`src/rtl/lsu_param_pkg.sv`:
```
// Shared types and default widths for the per-thread load/store unit.
package lsu_param_pkg;

    localparam int DEF_ADDR_BITS      = 8;
    localparam int DEF_DATA_BITS      = 8;
    localparam int DEF_TIMEOUT_CYCLES = 64;

    // Core scheduler phases, as driven onto core_state.
    typedef enum logic [2:0] {
        CORE_IDLE    = 3'b000,
        CORE_FETCH   = 3'b001,
        CORE_DECODE  = 3'b010,
        CORE_REQUEST = 3'b011,
        CORE_WAIT    = 3'b100,
        CORE_EXECUTE = 3'b101,
        CORE_UPDATE  = 3'b110,
        CORE_DONE    = 3'b111
    } core_state_t;

    typedef enum logic [1:0] {
        LSU_IDLE       = 2'b00,
        LSU_REQUESTING = 2'b01,
        LSU_WAITING    = 2'b10,
        LSU_DONE       = 2'b11
    } lsu_state_t;

    typedef enum logic [1:0] {
        LSU_ERR_NONE     = 2'b00,
        LSU_ERR_TIMEOUT  = 2'b01,
        LSU_ERR_CONFLICT = 2'b10,
        LSU_ERR_RANGE    = 2'b11
    } lsu_err_t;

    // Counter width able to hold 0..limit (at least one bit).
    function automatic int cnt_bits(input int limit);
        return (limit < 1) ? 1 : $clog2(limit + 1);
    endfunction

endpackage

```
`src/rtl/lsu_param_timeout_counter.sv`:
```
// Counts cycles a request sits unanswered; flags the edge on which the
// limit is reached. A limit of 0 removes the counter entirely.
module lsu_param_timeout_counter
    import lsu_param_pkg::*;
#(
    parameter int LIMIT = DEF_TIMEOUT_CYCLES
) (
    input  logic clk,
    input  logic reset,
    input  logic clear,
    input  logic enable,
    output logic expired
);

    generate
        if (LIMIT == 0) begin : g_off
            logic unused_inputs;
            assign unused_inputs = ^{clk, reset, clear, enable};
            assign expired = 1'b0;
        end else begin : g_on
            localparam int W = cnt_bits(LIMIT);
            logic [W-1:0] count_reg;

            // Cleared when a request is issued, advanced for every stalled cycle.
            always_ff @(posedge clk or negedge reset) begin
                if (!reset) begin
                    count_reg <= '0;
                end else if (clear) begin
                    count_reg <= '0;
                end else if (enable) begin
                    count_reg <= count_reg + 1'b1;
                end
            end

            // The stalled cycle that would bring the count up to LIMIT.
            assign expired = enable && (count_reg == W'(LIMIT - 1));
        end
    endgenerate

endmodule

```
`src/rtl/lsu_param.sv`:
```
// Per-thread load/store unit: turns LDR/STR in the REQUEST phase into a
// single valid/ready memory transaction, returns load data, and reports
// timeout / conflict / range errors.
module lsu_param
    import lsu_param_pkg::*;
#(
    parameter int ADDR_BITS      = DEF_ADDR_BITS,
    parameter int DATA_BITS      = DEF_DATA_BITS,
    parameter int TIMEOUT_CYCLES = DEF_TIMEOUT_CYCLES
) (
    input  logic                 clk,
    input  logic                 reset,
    input  logic                 enable,
    input  logic [2:0]           core_state,
    input  logic                 decoded_mem_read_enable,
    input  logic                 decoded_mem_write_enable,
    input  logic [DATA_BITS-1:0] rs,
    input  logic [DATA_BITS-1:0] rt,
    output logic                 mem_read_valid,
    output logic [ADDR_BITS-1:0] mem_read_address,
    input  logic                 mem_read_ready,
    input  logic [DATA_BITS-1:0] mem_read_data,
    output logic                 mem_write_valid,
    output logic [ADDR_BITS-1:0] mem_write_address,
    output logic [DATA_BITS-1:0] mem_write_data,
    input  logic                 mem_write_ready,
    output logic [1:0]           lsu_state,
    output logic [DATA_BITS-1:0] lsu_out,
    output logic [1:0]           lsu_error
);

    lsu_state_t           state_reg, state_next;
    lsu_err_t             err_reg, err_next;
    logic                 read_valid_reg, read_valid_next;
    logic                 write_valid_reg, write_valid_next;
    logic [ADDR_BITS-1:0] addr_reg, addr_next;
    logic [DATA_BITS-1:0] wdata_reg, wdata_next;
    logic [DATA_BITS-1:0] out_reg, out_next;

    logic range_bad;
    logic issue;
    logic handshake;
    logic stalled;
    logic expired;

    // Address bits above ADDR_BITS must be zero; nothing to check when equal.
    generate
        if (DATA_BITS > ADDR_BITS) begin : g_range
            assign range_bad = |rs[DATA_BITS-1:ADDR_BITS];
        end else begin : g_no_range
            assign range_bad = 1'b0;
        end
    endgenerate

    assign handshake = (read_valid_reg & mem_read_ready) | (write_valid_reg & mem_write_ready);
    assign stalled   = (read_valid_reg | write_valid_reg) & ~handshake;

    lsu_param_timeout_counter #(
        .LIMIT (TIMEOUT_CYCLES)
    ) u_timeout (
        .clk     (clk),
        .reset   (reset),
        .clear   (issue),
        .enable  (stalled),
        .expired (expired)
    );

    // Next-state and next-output decisions for the request lifecycle.
    always_comb begin
        state_next       = state_reg;
        err_next         = err_reg;
        read_valid_next  = read_valid_reg;
        write_valid_next = write_valid_reg;
        addr_next        = addr_reg;
        wdata_next       = wdata_reg;
        out_next         = out_reg;
        issue            = 1'b0;

        case (state_reg)
            LSU_IDLE: begin
                if (enable && (core_state == CORE_REQUEST) &&
                    (decoded_mem_read_enable || decoded_mem_write_enable)) begin
                    if (decoded_mem_read_enable && decoded_mem_write_enable) begin
                        // Conflict is reported ahead of any range problem.
                        err_next   = LSU_ERR_CONFLICT;
                        state_next = LSU_DONE;
                    end else if (range_bad) begin
                        err_next   = LSU_ERR_RANGE;
                        state_next = LSU_DONE;
                    end else begin
                        issue            = 1'b1;
                        err_next         = LSU_ERR_NONE;
                        addr_next        = rs[ADDR_BITS-1:0];
                        wdata_next       = rt;
                        read_valid_next  = decoded_mem_read_enable;
                        write_valid_next = decoded_mem_write_enable;
                        state_next       = LSU_REQUESTING;
                    end
                end
            end
            LSU_REQUESTING, LSU_WAITING: begin
                // A handshake on the limit edge beats the timeout.
                if (handshake) begin
                    read_valid_next  = 1'b0;
                    write_valid_next = 1'b0;
                    if (read_valid_reg) begin
                        out_next = mem_read_data;
                    end
                    state_next = LSU_DONE;
                end else if (expired) begin
                    read_valid_next  = 1'b0;
                    write_valid_next = 1'b0;
                    err_next         = LSU_ERR_TIMEOUT;
                    state_next       = LSU_DONE;
                end else begin
                    state_next = LSU_WAITING;
                end
            end
            LSU_DONE: begin
                if (core_state == CORE_UPDATE) begin
                    state_next = LSU_IDLE;
                end
            end
            default: begin
                state_next = LSU_IDLE;
            end
        endcase
    end

    // State and output registers.
    always_ff @(posedge clk or negedge reset) begin
        if (!reset) begin
            state_reg       <= LSU_IDLE;
            err_reg         <= LSU_ERR_NONE;
            read_valid_reg  <= 1'b0;
            write_valid_reg <= 1'b0;
            addr_reg        <= '0;
            wdata_reg       <= '0;
            out_reg         <= '0;
        end else begin
            state_reg       <= state_next;
            err_reg         <= err_next;
            read_valid_reg  <= read_valid_next;
            write_valid_reg <= write_valid_next;
            addr_reg        <= addr_next;
            wdata_reg       <= wdata_next;
            out_reg         <= out_next;
        end
    end

    assign mem_read_valid    = read_valid_reg;
    assign mem_read_address  = addr_reg;
    assign mem_write_valid   = write_valid_reg;
    assign mem_write_address = addr_reg;
    assign mem_write_data    = wdata_reg;
    assign lsu_state         = state_reg;
    assign lsu_out           = out_reg;
    assign lsu_error         = err_reg;

endmodule

```
`config.mk`:
```
export PLATFORM = asap7
export DESIGN_NAME = lsu_param
export DESIGN_NICKNAME = d
export VERILOG_FILES = /design/src/rtl/lsu_param_pkg.sv /design/src/rtl/lsu_param_timeout_counter.sv /design/src/rtl/lsu_param.sv
export SDC_FILE = /design/constraint.sdc
export NUM_CORES = 1
export LEC_CHECK = 0
export BUFFER_PORTS_ARGS = -buffer_cell BUFx3_ASAP7_75t_R
export CORE_MARGIN = 1
export CORE_UTILIZATION = 45
export CORNER = WC
export DETAILED_ROUTE_END_ITERATION = 6
export HOLD_SLACK_MARGIN = 10.0
export MAX_ROUTING_LAYER = M5
export PLACE_DENSITY = 0.83
export SLEW_MARGIN = 10
export SYNTH_ARGS = -nofsm -noshare
export SYNTH_HDL_FRONTEND = slang
export SYNTH_SLANG_ARGS = --single-unit
```
`constraint.sdc`:
```
# times in ps, capacitances in fF
create_clock -name clk -period 910 [get_ports clk]
set_clock_uncertainty 10 [all_clocks]
set_input_delay 136.5 -clock clk [delete_from_list [all_inputs] [get_ports clk]]
set_output_delay 136.5 -clock clk [all_outputs]
set_load 1 [all_outputs]
```
# After elaboration in Yosys (flattened, before gate mapping)
# Cells that the tools add are included.
totals:
  regBits: 37
  in_bits: 34
  out_inout_bits: 38
  word_cells: 66
op_classes:
  add_sub_neg: 1
  n_eq_ne: 12
  n_mux: 24
  bitwise_logic: 7
  n_reduce_logical: 14
op_table:
  columns: ["op", "count"]
  rows:
  - ["$mux 2", 7]
  - ["$mux 7", 2]
  - ["$mux 1", 11]
  - ["$ne 2x2->1 const B", 5]
  - ["$reduce_and 4->1", 2]
  - ["$add 7x1->7 const B", 1]
  - ["$eq 7x6->1 const B", 1]
  - ["$pmux 2 s3", 1]
  - ["$reduce_and 3->1", 2]
  - ["$eq 2x2->1 const B", 2]
  - ["$logic_and 1x1->1", 4]
  - ["$pmux 1 s2", 2]
  - ["$pmux 2 s2", 1]
  - ["$reduce_bool 2->1", 2]
  - ["$and 1x1->1", 3]
  - ["$eq 3x2->1 const B", 1]
  - ["$eq 3x3->1 const B", 1]
  - ["$ne 3x3->1 const B", 1]
  - ["$eq 2x1->1 const B", 1]
  - ["$logic_not 2->1", 1]
  - ["$not 1->1", 2]
  - ["$or 1x1->1", 2]
  - ["$reduce_and 2->1", 1]
  - ["$reduce_or 2->1", 1]
  - ["$logic_or 1x1->1", 1]

# Logic depth before layout (Yosys ltp)
logic_depth:
  depth_word: 8
  depth_mapped: 7
  mapped_depth_nobuf: 5

# Modules after synthesis
# Synthesis repeated with hierarchy kept, for this count alone.
unflattened:
  hier_cells: 207
  hier_area_um2: 29.189
modules_own_cells:
  columns: ["module", "instances", "cells_per_inst", "area_each_um2", "seq_area_each_um2"]
  rows:
  - ["lsu_param", 1, 169, 23.445, 11.372]
  - ["lsu_param_timeout_counter", 1, 38, 5.745, 2.654]

# Worst setup path before layout
# Ideal clock, no wire load.
synth_path:
  path_kind: "in2reg"
  startpoint: "in core_state[0]"
  endpoint: "reg addr_reg[4] (netlist: mem_read_address[4])"
  setup_time_ps: 34.7
  arrival_time_ps: 367.8
  required_ps: 865.3
  setup_slack_ps: 497.5
  cell_stages: 6
  n_path_buf: 2
  path_cell_list: "AND2x2 -> AND3x1 -> AND3x1 -> BUFx6f -> BUFx4f -> AO21x1"
synth_between:
  elab_chain_cells: 4
synth_lines:
  columns: ["item", "line", "rtl"]
  rows:
  - ["start, declared", "lsu_param.sv:14", "input logic [2:0] core_state,"]
  - ["$eq 3x2->1", "lsu_param.sv:81", "if (enable && (core_state == CORE_REQUEST) &&"]
  - ["$logic_and 1x1->1 (2 in a row)", "lsu_param.sv:81", null]
  - ["$reduce_and 3->1 (no source line)", null, null]
  - ["end signal, assigned", "lsu_param.sv:145", "addr_reg <= addr_next;"]
  - ["end, declared", "lsu_param.sv:36", "logic [ADDR_BITS-1:0] addr_reg, addr_next;"]
# Every way passes these cells.
# A chain may end at the register's enable or synchronous reset.

# Worst setup path after layout
layout_path:
  startpoint: "reg state_reg[1] (netlist: lsu_state[1])"
  endpoint: "reg addr_reg[2] (netlist: mem_read_address[2])"
layout_between:
  elab_chain_cells: 2
layout_lines:
  columns: ["item", "line", "rtl"]
  rows:
  - ["start, declared", "lsu_param.sv:32", "lsu_state_t state_reg, state_next;"]
  - ["start signal, assigned", "lsu_param.sv:141", "state_reg <= state_next;"]
  - ["$logic_not 2->1", "lsu_param.sv:79", "case (state_reg)"]
  - ["$reduce_and 3->1 (no source line)", null, null]
# Every way passes these cells.

==> impl.org <==
** Power
- Dividing total power by cell area gives a power density of 4899 nW/um2.
- Maximum resistive drop on vdd :: 1145 uV
- The share of total power dissipated in combinational logic is 0.472.
- Proportion of total power due to net switching :: 0.3325
- Of the total power, registers draw 0.393.
- Switching power summed over all nets :: 0.05985 mW
- Power share of the clock group :: 0.135
- In this run the static leakage power is 354.3 nW.
- Internal power :: 0.1198 mW

** Cells and area
- Layout Nets :: 329
- Compared with the post-synthesis result, the final layout area differs by 32.49%.
- The multi-input combinational cells in the finished layout cover a total of 10.73 um2.
- The finished layout holds 352 standard cells, fillers aside.
- Fill cells in the final layout number 326.
- In the final layout, flip-flops and latches occupy approximately 14 um2.
- Of the cells placed in the final design, the portion with a size suffix greater than 1 is 0.3446.
- 0 antenna diodes ended up in the layout.

** Routing
- After detailed routing, the average wire length per cell comes to 1.378 um.
- The first routing iteration left 22 violations.
- After detailed routing, the M3 layer carries 227 um of wire.
- Wires add up to 485 um.
- Number of detailed-routing iterations run before antenna repair :: 3
- Antenna-violating nets left :: 0
- WL M4 :: 32 um
- The final route contains around 1,900 vias.
- After detailed routing, the number of remaining DRC violations is 0.
- In the routed layout, each cell is associated on average with a via count of 5.293.
- The detailed router put a total of about 190 um of wire on M2.

** Clocking
- Max clock buf depth :: 2
- TritonCTS built the clock tree.
- Buffer type at the clock tree root :: BUFx2
- Post_cts resized :: 0
- Hold repair after CTS inserted 0 buffers.
- Sinks on Clock Net :: 37
- Number of buffers inserted to repair setup after CTS :: 0
- CTS H-tree lvls :: 2
- After clock tree synthesis, the clock-pin slew on the worst setup and hold paths is 49 ps.
- Buffers inserted during clock tree synthesis total 5.
- At the later pin of the worst-skew pair, clock insertion delay measures roughly 76 ps.

** Floorplan
- The initial utilization of the core area, before any placement, comes to 0.4717.
- Row Count :: 28
- The die is 9.850 um wide.
- The floorplan step defined a die boundary enclosing 97.02 um2.
- Area of the placeable core :: between 50 and 60 um2
- Vertical extent of the die :: 9.850 um
- Number of primary I/O pins :: 72

** Critical path
- Walking the worst path, the cells encountered are NAND2x1, INVx1, AND3x1, BUFx5, AO21x1.
- Data required, critical path :: between 900 and 1000 ps
- The slowest stage of the critical path is the AND3x1 cell.
- Highest net fanout along the worst path :: 21
- Classification of the worst setup path :: reg -> reg
- Reg-to-reg setup timing slack :: 376 ps
- Crit end category :: flop
- Arrival time of data at the critical path endpoint :: 577 ps
- The worst setup path is launched from a flop.
- For this run, the slowest stage of the critical path takes between 100 and 150 ps.

** Global routing
- Global-route wire length before repair :: about 790 um
- The total overflow left after global routing is 0.
- Entering global routing, the biggest net connects 38 pins.
- Total global-route track usage :: 0.08151
- Via count of the first global-routing pass :: ~1,800

** Timing
- Summed over all failing endpoints, the final setup total negative slack is 0 ps.
- Fraction of the cycle the final worst path needs :: 0.5871
- Number of pins exceeding their max-slew limit in the final report :: 0
- Static timing analysis puts the maximum clock frequency at approximately 1900 MHz.
- # setup viols final :: 0
- The total count of hold-check failures in the final report was 0.
- The worst path needs 534.3 ps of the cycle, external delays included.
- Unrepaired setup endpoints after global routing :: no
- Transition time at the pin with the least slew margin :: 265.5 ps
- Max-slew headroom :: 0.1702
- Final hold analysis gives a worst-case slack of 58.77 ps.
- Across all setup checks in the final design, the least slack found is 375.7 ps.

** Synthesis
- In this run the mean area of a mapped cell was 0.1422 um2.
- The synthesized design contains 37 register bits.
- Cells after Synth :: 195
- In this run the cell area of the synthesized design comes to 27.73 um2.
- The share of the Yosys chip area taken by registers is 0.5058.
- For this run, the number of Yosys warnings is 1.
- Number of distinct standard cells referenced by the synthesized netlist :: 30

** Min path
- In this run the worst hold path is classified as in -> async.

** Placement
- Inst Count DP :: between 300 and 400
- Port Buf Inserts :: 71
- Final estimated routing congestion in global placement :: 0.5447
- Before CTS, the worst setup slack after placement is about 340 ps.
- The HPWL after detailed placement is ~390 um.

** Run
- Max-cap violations in this run came to 0.

** Status
- The flow ran to the end, and the final reports show no timing, DRC or antenna violations.
==> layer usage <==
layer	vias up	part of all wire	global-route usage
M7	-	0	-
M6	0	0	-
M5	0	0.062	0.03166
M4	37	0.066	0.01540
M3	109	0.47	0.1195
M2	954	0.40	0.1411
M1	763	-	-
==> cells in the final DEF, fill, tap and decap left out, types with 3 or more instances in the layout <==
master       instances
BUFx3               71
DFFASRHQNx1         37
TIEHIx1             37
INVx1               33
NOR2x1              32
AO21x1              30
AND3x1               6
BUFx2                6
XNOR2x2              5
OA21x2               5
NAND2x1              4
AND2x2               3
OR2x2                3
==> synthesized netlist by cell type <==
master | number | share of area
OR3x1 | 2 | 0.0063
BUFx6f | 3 | 0.016
BUFx3 | 1 | 0.0032
XNOR2x2 | 5 | 0.029
OR4x2 | 1 | 0.0042
INVx1 | 33 | 0.052
OAI21x1 | 2 | 0.0084
DFFASRHQNx1 | 37 | 0.51
NOR2x1 | 32 | 0.10
NOR2x2 | 1 | 0.0053
AO22x1 | 1 | 0.0047
BUFx4f | 1 | 0.0042
OA21x2 | 5 | 0.018
OR5x1 | 2 | 0.0084
OR2x2 | 3 | 0.0095
AND3x1 | 6 | 0.019
AO21x1 | 30 | 0.095
AO221x1 | 1 | 0.0053
INVx2 | 2 | 0.0042
AOI221x1 | 1 | 0.0074
XOR2x2 | 1 | 0.0058
AND4x1 | 2 | 0.0074
XNOR2x1 | 2 | 0.013
AND2x2 | 3 | 0.0095
NAND2x1 | 4 | 0.013
TIEHIx1 | 1 | 0.0016
AO211x2 | 1 | 0.0084
OAI22x1 | 1 | 0.0053
AOI21x1 | 1 | 0.0042
BUFx2 | 10 | 0.026
==> metrics by stage <==
stage            util  instance area (um2)  total power, mW
6_report       0.6250                36.74           0.1800
4_1_cts        0.6250                36.74           0.1810
2_1_floorplan       -                29.31           0.1316
5_1_grt        0.6250                36.74           0.1869
3_3_place_gp   0.6106                35.90           0.1559
3_5_place_dp   0.6106                35.90           0.1574
==> final cells by class <==
| class | instances | area share |
|---|---|---|
| Clock buffer | 8 | 0.02302 |
| Inverter | 35 | 0.04246 |
| Multi-Input combinational cell | 107 | 0.2921 |
| Sequential cell | 37 | 0.3817 |
| Tap cell | 56 | 0.04444 |
| Tie cell | 37 | 0.04405 |
| Timing Repair Buffer | 72 | 0.1722 |
==> final timing paths <==
check,startpoint,end,cells after the start
min,reset,mem_write_valid,1
min in group clk,rt[7],mem_write_data[7],2
max,lsu_state[1],mem_read_address[2],5
min reg2reg,lsu_error[1],lsu_error[1],1
max reg2reg,lsu_state[1],mem_read_address[2],5
max in group asynchronous,reset,lsu_out[4],1
==> cell families (layout without fill, tap and decap cells) <==
logic type / count (synthesis) / in the layout / share of synthesized area
xor+xnor: 8 / 8 / 0.04732
flops: 37 / 37 / 0.5058
compound gates: 43 / 43 / 0.1567
other cells: 1 / 37 / 0.001577
buf+inv: 50 / 115 / 0.1057
simple gates: 56 / 56 / 0.1830
==> worst max-delay path, delay by kind of cell, from the launching register on <==
family | cells | cell delay [ps]
buffers and inverters | 2 | 143
and+or+nand+nor | 2 | 197
AOI/OAI and AO/OA | 1 | 41
DFF | 1 | 114
==> power groups by stage <==
| stage | Sequential [mW] | Clock [mW] | Combinational [mW] |
|---|---|---|---|
| finish | 0.0708 | 0.0243 | 0.0849 |
| global route | 0.0718 | 0.0256 | 0.0895 |
| CTS | 0.0709 | 0.0244 | 0.0857 |
| detailed placement | 0.0719 | 0 | 0.0855 |
| global placement | 0.0716 | 0 | 0.0842 |
| floorplan | 0.0703 | 0 | 0.0614 |
Power figures use the tool's default switching activity.
